### src/rtl/common_pkg.sv
// Shared package: FIFO status record registered by peripherals, plus its reset value.
package common;

  typedef struct packed {
    logic empty;
    logic almost_empty;
    logic almost_full;
    logic full;
  } fifo_status_t;

  localparam fifo_status_t FIFO_STATUS_RESET = '{
    empty:        1'b1,
    almost_empty: 1'b1,
    almost_full:  1'b0,
    full:         1'b0
  };

endpackage

### src/rtl/fifo_ram.sv
// Simple dual-port storage for stream_fifo: synchronous write, asynchronous read, no reset.
module fifo_ram #(
  parameter int DATA_WIDTH = 16,
  parameter int ADDR_WIDTH = 5
) (
  input  logic                  clk,
  input  logic                  we,
  input  logic [ADDR_WIDTH-1:0] waddr,
  input  logic [DATA_WIDTH-1:0] wdata,
  input  logic [ADDR_WIDTH-1:0] raddr,
  output logic [DATA_WIDTH-1:0] rdata
);

  logic [DATA_WIDTH-1:0] mem [2**ADDR_WIDTH];

  always_ff @(posedge clk) begin
    if (we) mem[waddr] <= wdata;
  end

  assign rdata = mem[raddr];

endmodule

### src/rtl/stream_fifo.sv
// First-word-fall-through stream FIFO using all 2^ADDR_WIDTH slots, with programmable
// almost flags and flush. Define FIFO_ERROR_FLAGS_EN to enable sticky overflow/underflow flags.
module stream_fifo
  import common::*;
#(
  parameter int DATA_WIDTH = 16,
  parameter int ADDR_WIDTH = 5
) (
  input  logic                  clk_i,
  input  logic                  reset_i,
  input  logic                  flush_i,
  input  logic [DATA_WIDTH-1:0] write_data_i,
  input  logic                  write_valid_i,
  output logic                  write_ready_o,
  output logic [DATA_WIDTH-1:0] read_data_o,
  output logic                  read_valid_o,
  input  logic                  read_ready_i,
  input  logic [ADDR_WIDTH:0]   almost_empty_thresh_i,
  input  logic [ADDR_WIDTH:0]   almost_full_thresh_i,
  output logic [ADDR_WIDTH:0]   count_o,
  output logic                  fifo_empty_o,
  output logic                  fifo_almost_empty_o,
  output logic                  fifo_almost_full_o,
  output logic                  fifo_full_o,
  output logic                  overflow_o,
  output logic                  underflow_o,
  input  logic                  error_clear_i
);

  typedef logic [DATA_WIDTH-1:0] data_t;
  typedef logic [ADDR_WIDTH:0]   ptr_t;
  typedef logic [ADDR_WIDTH:0]   count_t;

  localparam count_t DEPTH_C = count_t'(2**ADDR_WIDTH);

  ptr_t         wr_ptr_p0;
  ptr_t         rd_ptr_p0;
  fifo_status_t status_p0;
  fifo_status_t status_next;
  count_t       count_next;
  data_t        ram_rdata;
  logic         wr_acc;
  logic         rd_acc;

  // The wrap bit lets the pointer difference reach DEPTH, so no slot is sacrificed.
  assign count_o       = wr_ptr_p0 - rd_ptr_p0;
  assign write_ready_o = !status_p0.full;
  assign read_valid_o  = !status_p0.empty;
  assign wr_acc        = write_valid_i && write_ready_o;
  assign rd_acc        = read_valid_o && read_ready_i;

  assign fifo_empty_o        = status_p0.empty;
  assign fifo_almost_empty_o = status_p0.almost_empty;
  assign fifo_almost_full_o  = status_p0.almost_full;
  assign fifo_full_o         = status_p0.full;

  always_comb begin
    count_next = count_o;
    if (wr_acc && !rd_acc)      count_next = count_o + count_t'(1);
    else if (rd_acc && !wr_acc) count_next = count_o - count_t'(1);
    status_next.empty        = (count_next == '0);
    status_next.full         = (count_next == DEPTH_C);
    status_next.almost_empty = (count_next <= almost_empty_thresh_i);
    status_next.almost_full  = (count_next >= almost_full_thresh_i);
  end

  // Stage p0: pointers and status flags; flush returns to the reset state.
  always_ff @(posedge clk_i) begin
    if (reset_i || flush_i) begin
      wr_ptr_p0 <= '0;
      rd_ptr_p0 <= '0;
      status_p0 <= FIFO_STATUS_RESET;
    end else begin
      if (wr_acc) wr_ptr_p0 <= wr_ptr_p0 + ptr_t'(1);
      if (rd_acc) rd_ptr_p0 <= rd_ptr_p0 + ptr_t'(1);
      status_p0 <= status_next;
    end
  end

  fifo_ram #(
    .DATA_WIDTH(DATA_WIDTH),
    .ADDR_WIDTH(ADDR_WIDTH)
  ) u_ram (
    .clk   (clk_i),
    .we    (wr_acc && !flush_i && !reset_i),
    .waddr (wr_ptr_p0[ADDR_WIDTH-1:0]),
    .wdata (write_data_i),
    .raddr (rd_ptr_p0[ADDR_WIDTH-1:0]),
    .rdata (ram_rdata)
  );

  // Storage is not reset, so the head word is masked whenever nothing is held.
  assign read_data_o = read_valid_o ? ram_rdata : '0;

`ifdef FIFO_ERROR_FLAGS_EN
  logic overflow_p0;
  logic underflow_p0;

  // A clear coinciding with a new error leaves the flag set.
  always_ff @(posedge clk_i) begin
    if (reset_i) begin
      overflow_p0  <= 1'b0;
      underflow_p0 <= 1'b0;
    end else begin
      overflow_p0  <= (overflow_p0 && !error_clear_i) || (write_valid_i && !write_ready_o);
      underflow_p0 <= (underflow_p0 && !error_clear_i) ||
                      (read_ready_i && !read_valid_o && !flush_i);
    end
  end

  assign overflow_o  = overflow_p0;
  assign underflow_o = underflow_p0;
`else
  logic unused_error_clear;
  assign unused_error_clear = error_clear_i;
  assign overflow_o         = 1'b0;
  assign underflow_o        = 1'b0;
`endif

endmodule

### config.mk
export PLATFORM = asap7
export DESIGN_NAME = stream_fifo
export DESIGN_NICKNAME = d
export VERILOG_FILES = /design/src/rtl/common_pkg.sv /design/src/rtl/fifo_ram.sv /design/src/rtl/stream_fifo.sv
export SDC_FILE = /design/constraint.sdc
export NUM_CORES = 1
export LEC_CHECK = 0
export BUFFER_PORTS_ARGS = -buffer_cell BUFx2_ASAP7_75t_R
export CAP_MARGIN = 15
export CORE_MARGIN = 1.5
export CORE_UTILIZATION = 30
export CORNER = WC
export DETAILED_ROUTE_END_ITERATION = 10
export PLACE_DENSITY = 0.51
export SLEW_MARGIN = 40
export SYNTH_ARGS = -nofsm -noshare
export SYNTH_HDL_FRONTEND = slang
export SYNTH_HIERARCHICAL = 1
export SYNTH_MINIMUM_KEEP_SIZE = 0
export SYNTH_SLANG_ARGS = --single-unit
### constraint.sdc
# times in ps, capacitances in fF
create_clock -name clk_i -period 840 [get_ports clk_i]
set_input_delay 168 -clock clk_i [delete_from_list [all_inputs] [get_ports clk_i]]
set_output_delay 168 -clock clk_i [all_outputs]
set_load 0.5 [all_outputs]
==> results of run 1 <==
-- sequential cells by signal, indices dropped and copies added (netlist names) --
name                 cells
u_ram/mem              512
rd_ptr_p0                6
wr_ptr_p0                6
fifo_almost_empty_o      1
fifo_almost_full_o       1
fifo_empty_o             1
fifo_full_o              1
-- cell type report --
cell class                      count  area share [%]
Multi-Input combinational cell   1961            46.4
Sequential cell                   528            38.3
Timing Repair Buffer              259            7.79
Clock buffer                       49            3.21
Tap cell                          323            2.34
Inverter                          149            1.71
Clock inverter                      6           0.188
Timing Repair inverter              1          0.0290
Tie cell                            2          0.0217
-- path summary, 6_finish.rpt --
check / end / slack (ps) / depth (start not counted)
min: fifo_almost_full_o$_SDFF_PP0_ / 58 / 3
max: read_data_o[7] / 5 / 11
max reg2reg: fifo_almost_full_o$_SDFF_PP0_ / 96 / 13
min reg2reg: u_ram/mem[30][14]$_DFFE_PP_ / 80 / 1
-- routing by layer --
metal	GRT usage, %	routed length, um	vias up
M3	15.4	4540	945
M1	-	-	9768
M5	1.35	225	0
M4	0.837	447	119
M2	19.2	4260	14300
M7	0	0	-
M6	0	0	0
-- Yosys cell counts (4+ instances only) --
master,number,area share (%)
OAI21x1,9,0.29
AO33x2,63,2.5
BUFx2,196,3.9
AND3x1,120,2.9
NOR2x1,249,5.9
AND2x2,49,1.2
OA21x2,268,7.4
AND4x1,9,0.25
INVx2,6,0.095
BUFx4f,5,0.16
OR2x2,17,0.40
OR4x1,27,0.75
OA211x2,70,2.2
XNOR2x2,10,0.44
INVx1,143,1.7
OR3x1,23,0.55
AOI22x1,5,0.20
AO21x1,396,9.4
AO221x1,6,0.24
NAND3x1,4,0.17
DFFHQNx1,528,42
MAJx2,6,0.21
BUFx3,63,1.5
NAND2x1,590,14
AO32x1,14,0.44
-- tightest hold or removal path, delay by kind of cell --
family,cells,cell delay [ps]
simple gates,2,39
buf+inv,1,22
-- kinds of logic after synthesis --
logic type,Yosys count
adders and majority gates,7
xor gates and xnor gates,15
other,1
and+or+nand+nor,1095
DFF,528
AOI/OAI and AO/OA,842
buffers and inverters,419
-- through the flow --
stage | setup TNS (ps) | total power (uW) | hold slack, ps
6_report | 0 | 1170 | 58.1
5_1_grt | -206 | 1190 | 49.1
4_1_cts | -27.6 | 1170 | 48.4
3_5_place_dp | 0 | 717 | 80.3
3_3_place_gp | 0 | 714 | 81.3
2_1_floorplan | 0 | 698 | 77.6
-- what timing repair did --
item	4_1_cts	5_1_grt
gates cloned	17	1
setup endpoints to repair	16	16
setup buffers	26	9
gates resized for setup	126	21
pin swaps	18	13
-- power by group through the flow --
stage | Sequential [uW] | Clock, uW | Combinational (uW)
6_report | 615 | 468 | 83.5
5_1_grt | 615 | 492 | 87.6
4_1_cts | 615 | 476 | 83.8
3_5_place_dp | 635 | 0 | 82.1
3_3_place_gp | 635 | 0 | 79.4
2_1_floorplan | 634 | 0 | 64.2
==> flow_summary.yaml, run 1 <==
outcome:
  status: "finished clean"
sta:
  max_freq_ghz: 1.20
  setup_ws_ps: 5.39
  final_hold_viol_count: 0
  slew_violations: 0
  slew-limit-headroom_pct: 41.2
  period_needed_ps: 835
  finalCritPeriodShare_pct: 99.4
  clock_skew_ps: 16.0
  grt_setup_unrepaired: "true"
  finalSetupViolCount: 0
  tightestPinTransition_ps: 188
worst_setup_path:
  cpMaxStageDelayCell: "DFFHQNx1"
  path_max_fanout: 8
  r2r_start: "rd_ptr_p0[0]$_SDFFE_PP0P_"
  critPathLaunchType: "register"
  worstSetupEndpointType: "output port"
  critPathLaunch: "rd_ptr_p0[1]$_SDFFE_PP0P_"
  slowest_delay_ps: 96
  crit_type: "register to output port"
  crit_path_cell_trace: "INVx4 -> BUFx6f -> BUFx12f -> BUFx16f -> BUFx12f -> NAND2x1 -> AO33x2 -> OA21x2 -> OR4x1 -> AND2x2 -> BUFx3"
  path_delay_family: "buffers and inverters"
  cp.required_ps: 672
  arrival_ps: 667
  critPathBufInv: 6
  crit_path_frequent_cell: "BUFx12f"
layout:
  final_common_cell: "NAND2x1"
  layout-drive-gt1-share_pct: 28.0
  post-route-util_pct: 33.0
  fin_nets: 2968
  multi_input_area_sq_um: 187
  seq_area_sq_um: 154
  most-common-layout-cells: "NAND2x1 (587), DFFHQNx1 (528), AO21x1 (396)"
  final_cell_area_sq_um: 402
  diodes: 0
  fill_cells: 5648
  instances_no_fill: 3278
  syn_to_final_growth_pct: 9.23
logic_synthesis:
  synth-xor-area-share_pct: 0.661
  netlist-cell-type-count: 45
  synth_compound_area_share_pct: 23.3
  synth_comb_area_leader: "simple AND/OR/NAND/NOR gates"
  synth-main-ff-cell: "DFFHQNx1"
  netlist_area_sq_um: 368
  synth_fa_ha_area_share_pct: 0.269
  synthSimpleGateAreaFrac_pct: 26.3
  yosysSeqAreaShare_pct: 41.8
  syn_inst: 2907
  async_flop_share_pct: 0
  ys_seq_elements: 528
  ys_warn_count: 33
  synth.avg_cell_area_sq_um: 0.127
power_and_ir_drop:
  internal_power_uw: 903
  p_leak_uw: 5.84
  p_clk_share_pct: 40.1
  sw_frac_of_total_pct: 22.1
  p_seq_share_pct: 52.7
  combPwrFrac_pct: 7.2
  p_per_area_nw_per_um2: 2900
  p_sw_uw: 258
  vdd_ir_drop_max_mv: 1.66
flow_run:
  drv_cap: 0
routing:
  drc: 0
  antenna_left: 0
  drt_wl_total_um: 9470
  dr.pass1.iters: 4
  drt_iter0_drc: 517
  drt-vias-per-instance: 7.65
  detail_route.wl_per_cell_um: 2.89
  dr_total_vias: 25100
clocking:
  clkLatencyLatePin_ps: 151
  numCtsBuffers: 31
  root_buffer: "BUFx8"
  path_clk_slew_ps: 24
  clockBufferDepth: 3
  htree_levels: 1
  cts_hold_buf: 0
  clock_sinks: 528
  tritoncts: "built"
worst_hold_path:
  min-delay-start: "almost_full_thresh_i[5]"
  worstHoldPathType: "primary input to register"
floorplan:
  core-area_sq_um: 1220
  fp.dieH_um: 38.0
  dieArea_sq_um: 1450
  start_util_pct: 30.2
  die_x_um: 38.0
  io_pins: 64
  num_rows: 129
placed_design:
  hpwl_um: 6070
  place_ws_ps: 65.8
  io_buffers: 60
  gp_congestion: 0.557
  place_area_sq_um: 376
  place_inst: 3163
global_route:
  grt_start_max_net_pins: 52
  track_usage_pct: 7.60
  grt_overflow: 0
  first_global_vias: 21700
  grt_pass1_wl_um: 13600
(Power assumes the default switching activity.)
==> run 2: changes to the inputs <==
--- a/config.mk
+++ b/config.mk
@@ -8,10 +8,10 @@
 export BUFFER_PORTS_ARGS = -buffer_cell BUFx2_ASAP7_75t_R
 export CAP_MARGIN = 15
 export CORE_MARGIN = 1.5
-export CORE_UTILIZATION = 30
+export CORE_UTILIZATION = 59
 export CORNER = WC
 export DETAILED_ROUTE_END_ITERATION = 10
-export PLACE_DENSITY = 0.51
+export PLACE_DENSITY = 0.82
 export SLEW_MARGIN = 40
 export SYNTH_ARGS = -nofsm -noshare
 export SYNTH_HDL_FRONTEND = slang
==> run 2 against run 1 <==
Compared with the run above:
- cell area fell by 1.3%
- global-route usage rose by 4.4 points
- worst hold slack better by 4.9 ps
- flip-flop and latch count stayed put
- critical path depth did not move
- via count rose by 4.3%
- die area is 46% lower
- setup slack lost 3.3 ps
- critical path type unchanged
- critical endpoint is now read_data_o[8]
- largest cell class unchanged
==> flow_summary.yaml, run 2 (same netlist as run 1, synthesis figures left out) <==
outcome:
  status: "finished clean"
sta:
  final_hold_viol_count: 0
  max_freq_ghz: 1.19
  slew-limit-headroom_pct: 41.7
  tightestPinTransition_ps: 186
  clock_skew_ps: 15.5
  grt_setup_unrepaired: "true"
  setup_ws_ps: 2.05
  period_needed_ps: 838
  slew_violations: 0
  finalCritPeriodShare_pct: 99.8
  finalSetupViolCount: 0
clocking:
  root_buffer: "BUFx8"
  clock_sinks: 528
  clockBufferDepth: 3
  clkLatencyLatePin_ps: 146
  htree_levels: 1
  numCtsBuffers: 28
  path_clk_slew_ps: 26
  cts_hold_buf: 0
  tritoncts: "built"
layout:
  post-route-util_pct: 64.0
  fin_nets: 2969
  syn_to_final_growth_pct: 7.77
  diodes: 0
  largestRegisters: "u_ram/mem: 512 flops, rd_ptr_p0: 6 flops, wr_ptr_p0: 6 flops"
  top_register: "u_ram/mem"
  final_cell_area_sq_um: 397
  most-common-layout-cells: "NAND2x1 (589), DFFHQNx1 (528), AO21x1 (396)"
  layout-drive-gt1-share_pct: 28.0
  instances_no_fill: 3138
  final_common_cell: "NAND2x1"
  largest_register_ffs: 512
power_and_ir_drop:
  p_sw_uw: 250
  p_seq_share_pct: 54.0
  p_leak_uw: 5.79
  combPwrFrac_pct: 7.5
  sw_frac_of_total_pct: 21.9
  p_clk_share_pct: 38.5
  vdd_ir_drop_max_mv: 1.80
  p_per_area_nw_per_um2: 2870
  internal_power_uw: 883
worst_setup_path:
  worstSetupEndpointType: "output port"
  path_max_fanout: 14
  crit_type: "register to output port"
  cp.required_ps: 672
  arrival_ps: 670
  critPathLaunchType: "register"
routing:
  antenna_left: 0
  detail_route.wl_per_cell_um: 2.70
  drt-vias-per-instance: 8.33
  drt_iter0_drc: 735
  dr.pass1.iters: 4
  dr_total_vias: 26200
  drt_wl_total_um: 8480
  drc: 0
global_route:
  track_usage_pct: 12.0
  grt_start_max_net_pins: 64
  first_global_vias: 23400
  grt_overflow: 0
  grt_pass1_wl_um: 12400
placed_design:
  place_inst: 3029
  hpwl_um: 5580
  place_area_sq_um: 375
  place_ws_ps: 85.7
  gp_congestion: 0.591
  io_buffers: 60
floorplan:
  io_pins: 64
  core-area_sq_um: 620
  start_util_pct: 59.4
  die_x_um: 28.0
  dieArea_sq_um: 783
  fp.dieH_um: 28.0
  num_rows: 92
worst_hold_path:
  worstHoldPathType: "primary input to register"
flow_run:
  drv_cap: 0
-- run 2: layer usage --
| metal | routed length [um] | up-vias | track usage, % | part of all wire (%) |
|---|---|---|---|---|
| M1 | - | 9766 | - | - |
| M2 | 2850 | 14200 | 28.0 | 34 |
| M3 | 4310 | 2005 | 25.7 | 51 |
| M4 | 1090 | 179 | 2.04 | 13 |
| M5 | 215 | 4 | 2.28 | 2.5 |
| M6 | 3 | 2 | 0 | 0.035 |
| M7 | 5 | - | 0.0638 | 0.059 |
-- run 2: area by class of cell --
| class | count | area, sq um |
|---|---|---|
| fillers | 2861 | 223 |
| multi-input cells | 1959 | 186 |
| flip-flops and latches | 528 | 154 |
| repair buffers | 265 | 31.4 |
| clock buffers | 44 | 11.9 |
| inverters | 149 | 6.90 |
| well taps | 184 | 5.37 |
| clock inverters | 6 | 0.787 |
| repair inverters | 1 | 0.117 |
| tie cells | 2 | 0.0875 |
-- run 2: stage by stage --
stage                     hold WS [ps]  power, uW  setup TNS (ps)
after floorplan                   77.6        698               0
after global placement            80.0        712               0
after detailed placement          80.5        717               0
after CTS                         59.3       1140           -1.50
after global routing              58.0       1160           -86.8
final                             63.0       1140               0
-- run 2: path summary, 6_finish.rpt --
| kind | end | cells past startpoint | startpoint | slack (ps) |
|---|---|---|---|---|
| min reg2reg | u_ram/mem[30][6]$_DFFE_PP_ | 1 | u_ram/mem[30][6]$_DFFE_PP_ | 79 |
| max | read_data_o[8] | 11 | rd_ptr_p0[1]$_SDFFE_PP0P_ | 2 |
| max reg2reg | fifo_almost_full_o$_SDFF_PP0_ | 12 | rd_ptr_p0[0]$_SDFFE_PP0P_ | 86 |
| min | fifo_almost_full_o$_SDFF_PP0_ | 3 | almost_full_thresh_i[5] | 63 |
-- run 2: repair_timing --
item	in CTS	in global routing
setup endpoints to repair	16	16
setup buffers	13	31
resized for setup	36	50
pin swaps	0	11
gates cloned	1	14
-- run 2: power by group through the flow --
stage          Sequential (uW)  Clock, uW  Combinational (uW)
2_1_floorplan              634          0                64.2
3_3_place_gp               635          0                77.1
3_5_place_dp               635          0                82.6
4_1_cts                    615        438                83.2
5_1_grt                    615        455                87.2
6_report                   615        439                85.0
-- run 2: worst max-delay path, stage by stage (launching register included) --
cell and delay [ps]:
DFFHQNx1 98, INVx4 31, BUFx6f 35, BUFx12f 26, BUFx8 43, BUFx12f 33, OA211x2 49, AO21x1 43
OA21x2 41, OR4x1 58, AND2x2 34, BUFx3 27
==> run 3: changes to the inputs <==
--- a/config.mk
+++ b/config.mk
@@ -6,11 +6,11 @@
 export NUM_CORES = 1
 export LEC_CHECK = 0
 export BUFFER_PORTS_ARGS = -buffer_cell BUFx2_ASAP7_75t_R
-export CAP_MARGIN = 15
 export CORE_MARGIN = 1.5
 export CORE_UTILIZATION = 59
 export CORNER = WC
 export DETAILED_ROUTE_END_ITERATION = 10
+export GPL_TIMING_DRIVEN = 0
 export PLACE_DENSITY = 0.82
 export SLEW_MARGIN = 40
 export SYNTH_ARGS = -nofsm -noshare
==> run 3 against run 2 <==
Compared with the run above:
- the run now ends with negative setup slack unresolved
- worst hold slack worse by 4.2 ps
- maximum frequency down 1.0%
- register-to-register slack worse by 15 ps
- critical endpoint is now read_data_o[7]
- largest cell class unchanged
==> flow_summary.yaml, run 3 (same netlist as run 1, synthesis figures left out) <==
clocking:
  htree_levels: 1
  clkLatencyLatePin_ps: 149
  clock_sinks: 528
  numCtsBuffers: 29
  root_buffer: "BUFx8"
  tritoncts: "built"
  path_clk_slew_ps: 26
  clockBufferDepth: 3
  cts_hold_buf: 0
global_route:
  grt_pass1_wl_um: 15200
  grt_start_max_net_pins: 26
  track_usage_pct: 15.9
  grt_overflow: 0
  first_global_vias: 24700
routing:
  drt_wl_total_um: 10800
  antenna_left: 0
  drc: 0
  dr.pass1.iters: 4
  dr_total_vias: 28300
  drt_iter0_drc: 767
  drt-vias-per-instance: 8.80
  detail_route.wl_per_cell_um: 3.37
flow_run:
  drv_cap: 0
floorplan:
  dieArea_sq_um: 783
  start_util_pct: 59.4
  fp.dieH_um: 28.0
  core-area_sq_um: 620
  num_rows: 92
  io_pins: 64
  die_x_um: 28.0
power_and_ir_drop:
  vdd_ir_drop_max_mv: 1.83
  p_per_area_nw_per_um2: 2910
  power_uw: 1150
  p_leak_uw: 5.62
sta:
  tns_ps: -17.9
  max_freq_ghz: 1.18
  final_hold_viol_count: 0
  tightestPinTransition_ps: 157
  setup_ws_ps: -6.44
  slew_violations: 0
  finalCritPeriodShare_pct: 101
  finalSetupViolCount: 6
  clock_skew_ps: 18.3
  slew-limit-headroom_pct: 50.8
  final.hold.worst_slack_ps: 58.8
  period_needed_ps: 846
  grt_setup_unrepaired: "true"
layout:
  syn_to_final_growth_pct: 7.53
  layout-drive-gt1-share_pct: 29.7
  final_common_cell: "NAND2x1"
  largestRegisters: "u_ram/mem: 512 flops, rd_ptr_p0: 6 flops, wr_ptr_p0: 6 flops"
  top_register: "u_ram/mem"
  diodes: 0
  fill_cells: 3004
  fin_nets: 3043
  largest_register_ffs: 512
  final_cell_area_sq_um: 396
  most-common-layout-cells: "NAND2x1 (589), DFFHQNx1 (528), AO21x1 (396)"
worst_hold_path:
  min-delay-start: "almost_full_thresh_i[5]"
  whs_endpoint: "fifo_almost_full_o$_SDFF_PP0_"
  min_path_cells: 3
  worstHoldPathType: "primary input to register"
placed_design:
  gp_congestion: 0.686
  place_area_sq_um: 378
  io_buffers: 60
  hpwl_um: 7810
worst_setup_path:
  critPathLaunchType: "register"
  crit_type: "register to output port"
  r2r_start: "wr_ptr_p0[1]$_SDFFE_PP0P_"
  crit_path_frequent_cell: "OA21x2"
  arrival_ps: 678
  r2r_setup_slack_ps: 71
  cp.required_ps: 672
  r2r_cells: 11
  path_max_fanout: 10
  slowest_delay_ps: 88
  crit_path_cell_trace: "INVx2 -> BUFx6f -> BUFx12f -> BUFx2 -> OA21x2 -> AO21x1 -> OA21x2 -> OR4x1 -> AND2x2 -> BUFx3"
  cpMaxStageDelayCell: "DFFHQNx1"
  worstSetupEndpointType: "output port"
  worstReg2RegEnd: "fifo_almost_full_o$_SDFF_PP0_"
outcome:
  status: "finished with violations"
  violations: "negative setup slack"
-- run 3: changes by cell type in the layout (fill, tap and decap cells not counted), moves of 2 or more --
cell	change
BUFx3	+14
BUFx12f	+2
BUFx16f	-7
BUFx5	-2
BUFx2	+126
BUFx4	-2
BUFx6f	-55
INVx6	+2
BUFx8	-6
BUFx10	+2
INVx3	+3
-- run 3: critical path, delay by kind of cell (launching register included) --
kind / cells / cell delay (ps)
simple gates: 2 / 101
buf+inv: 5 / 199
compound gates: 3 / 125
flops: 1 / 88
-- run 3: timing repair --
item	CTS	global route
cloned	0	1
setup endpoints to repair	16	16
setup buffers	5	3
resized for setup	35	96
pin swaps	0	9
-- run 3: cell type report --
type,instances,area [sq um],area share [%]
Clock buffer,42,11.7,2.96
Sequential cell,528,154,38.9
Tap cell,184,5.37,1.35
Multi-Input combinational cell,1959,186,47.0
Timing Repair Buffer,69,5.21,1.31
Buffer,270,25.6,6.47
Tie cell,2,0.0875,0.0221
Clock inverter,11,0.991,0.250
Inverter,149,6.77,1.71
-- run 3: per-layer routing --
| metal | global-route usage [%] | vias up | routed length (um) |
|---|---|---|---|
| M7 | 0.291 | - | 22 |
| M6 | 0.366 | 4 | 32 |
| M5 | 5.12 | 26 | 547 |
| M4 | 6.44 | 329 | 2020 |
| M3 | 31.0 | 2880 | 4970 |
| M2 | 35.0 | 15100 | 3250 |
| M1 | - | 9915 | - |
-- run 3: stage by stage --
step,cells,setup slack [ps],util [%]
CTS,3210,-3.72,63.2
floorplan,2908,128,-
global placement,3152,43.1,61.0
finish,3214,-6.44,63.9
global route,3214,-12.7,63.9
detailed placement,3152,38.8,61.0
-- run 3: worst max path at each step --
stage | startpoint | to | slack (ps)
floorplan | rd_ptr_p0[0]$_SDFFE_PP0P_ | fifo_almost_full_o$_SDFF_PP0_ | 128
global placement | rd_ptr_p0[0]$_SDFFE_PP0P_ | read_data_o[8] | 43
detailed placement | rd_ptr_p0[0]$_SDFFE_PP0P_ | read_data_o[8] | 39
CTS | rd_ptr_p0[1]$_SDFFE_PP0P_ | read_data_o[10] | -4
global route | rd_ptr_p0[1]$_SDFFE_PP0P_ | read_data_o[10] | -13
finish | rd_ptr_p0[1]$_SDFFE_PP0P_ | read_data_o[7] | -6
-- run 3: report_power, final --
part	switching (uW)	total (uW)	internal, uW
clock network	210	448	238
registers	9.21	615	604
logic	44.2	90.3	42.3
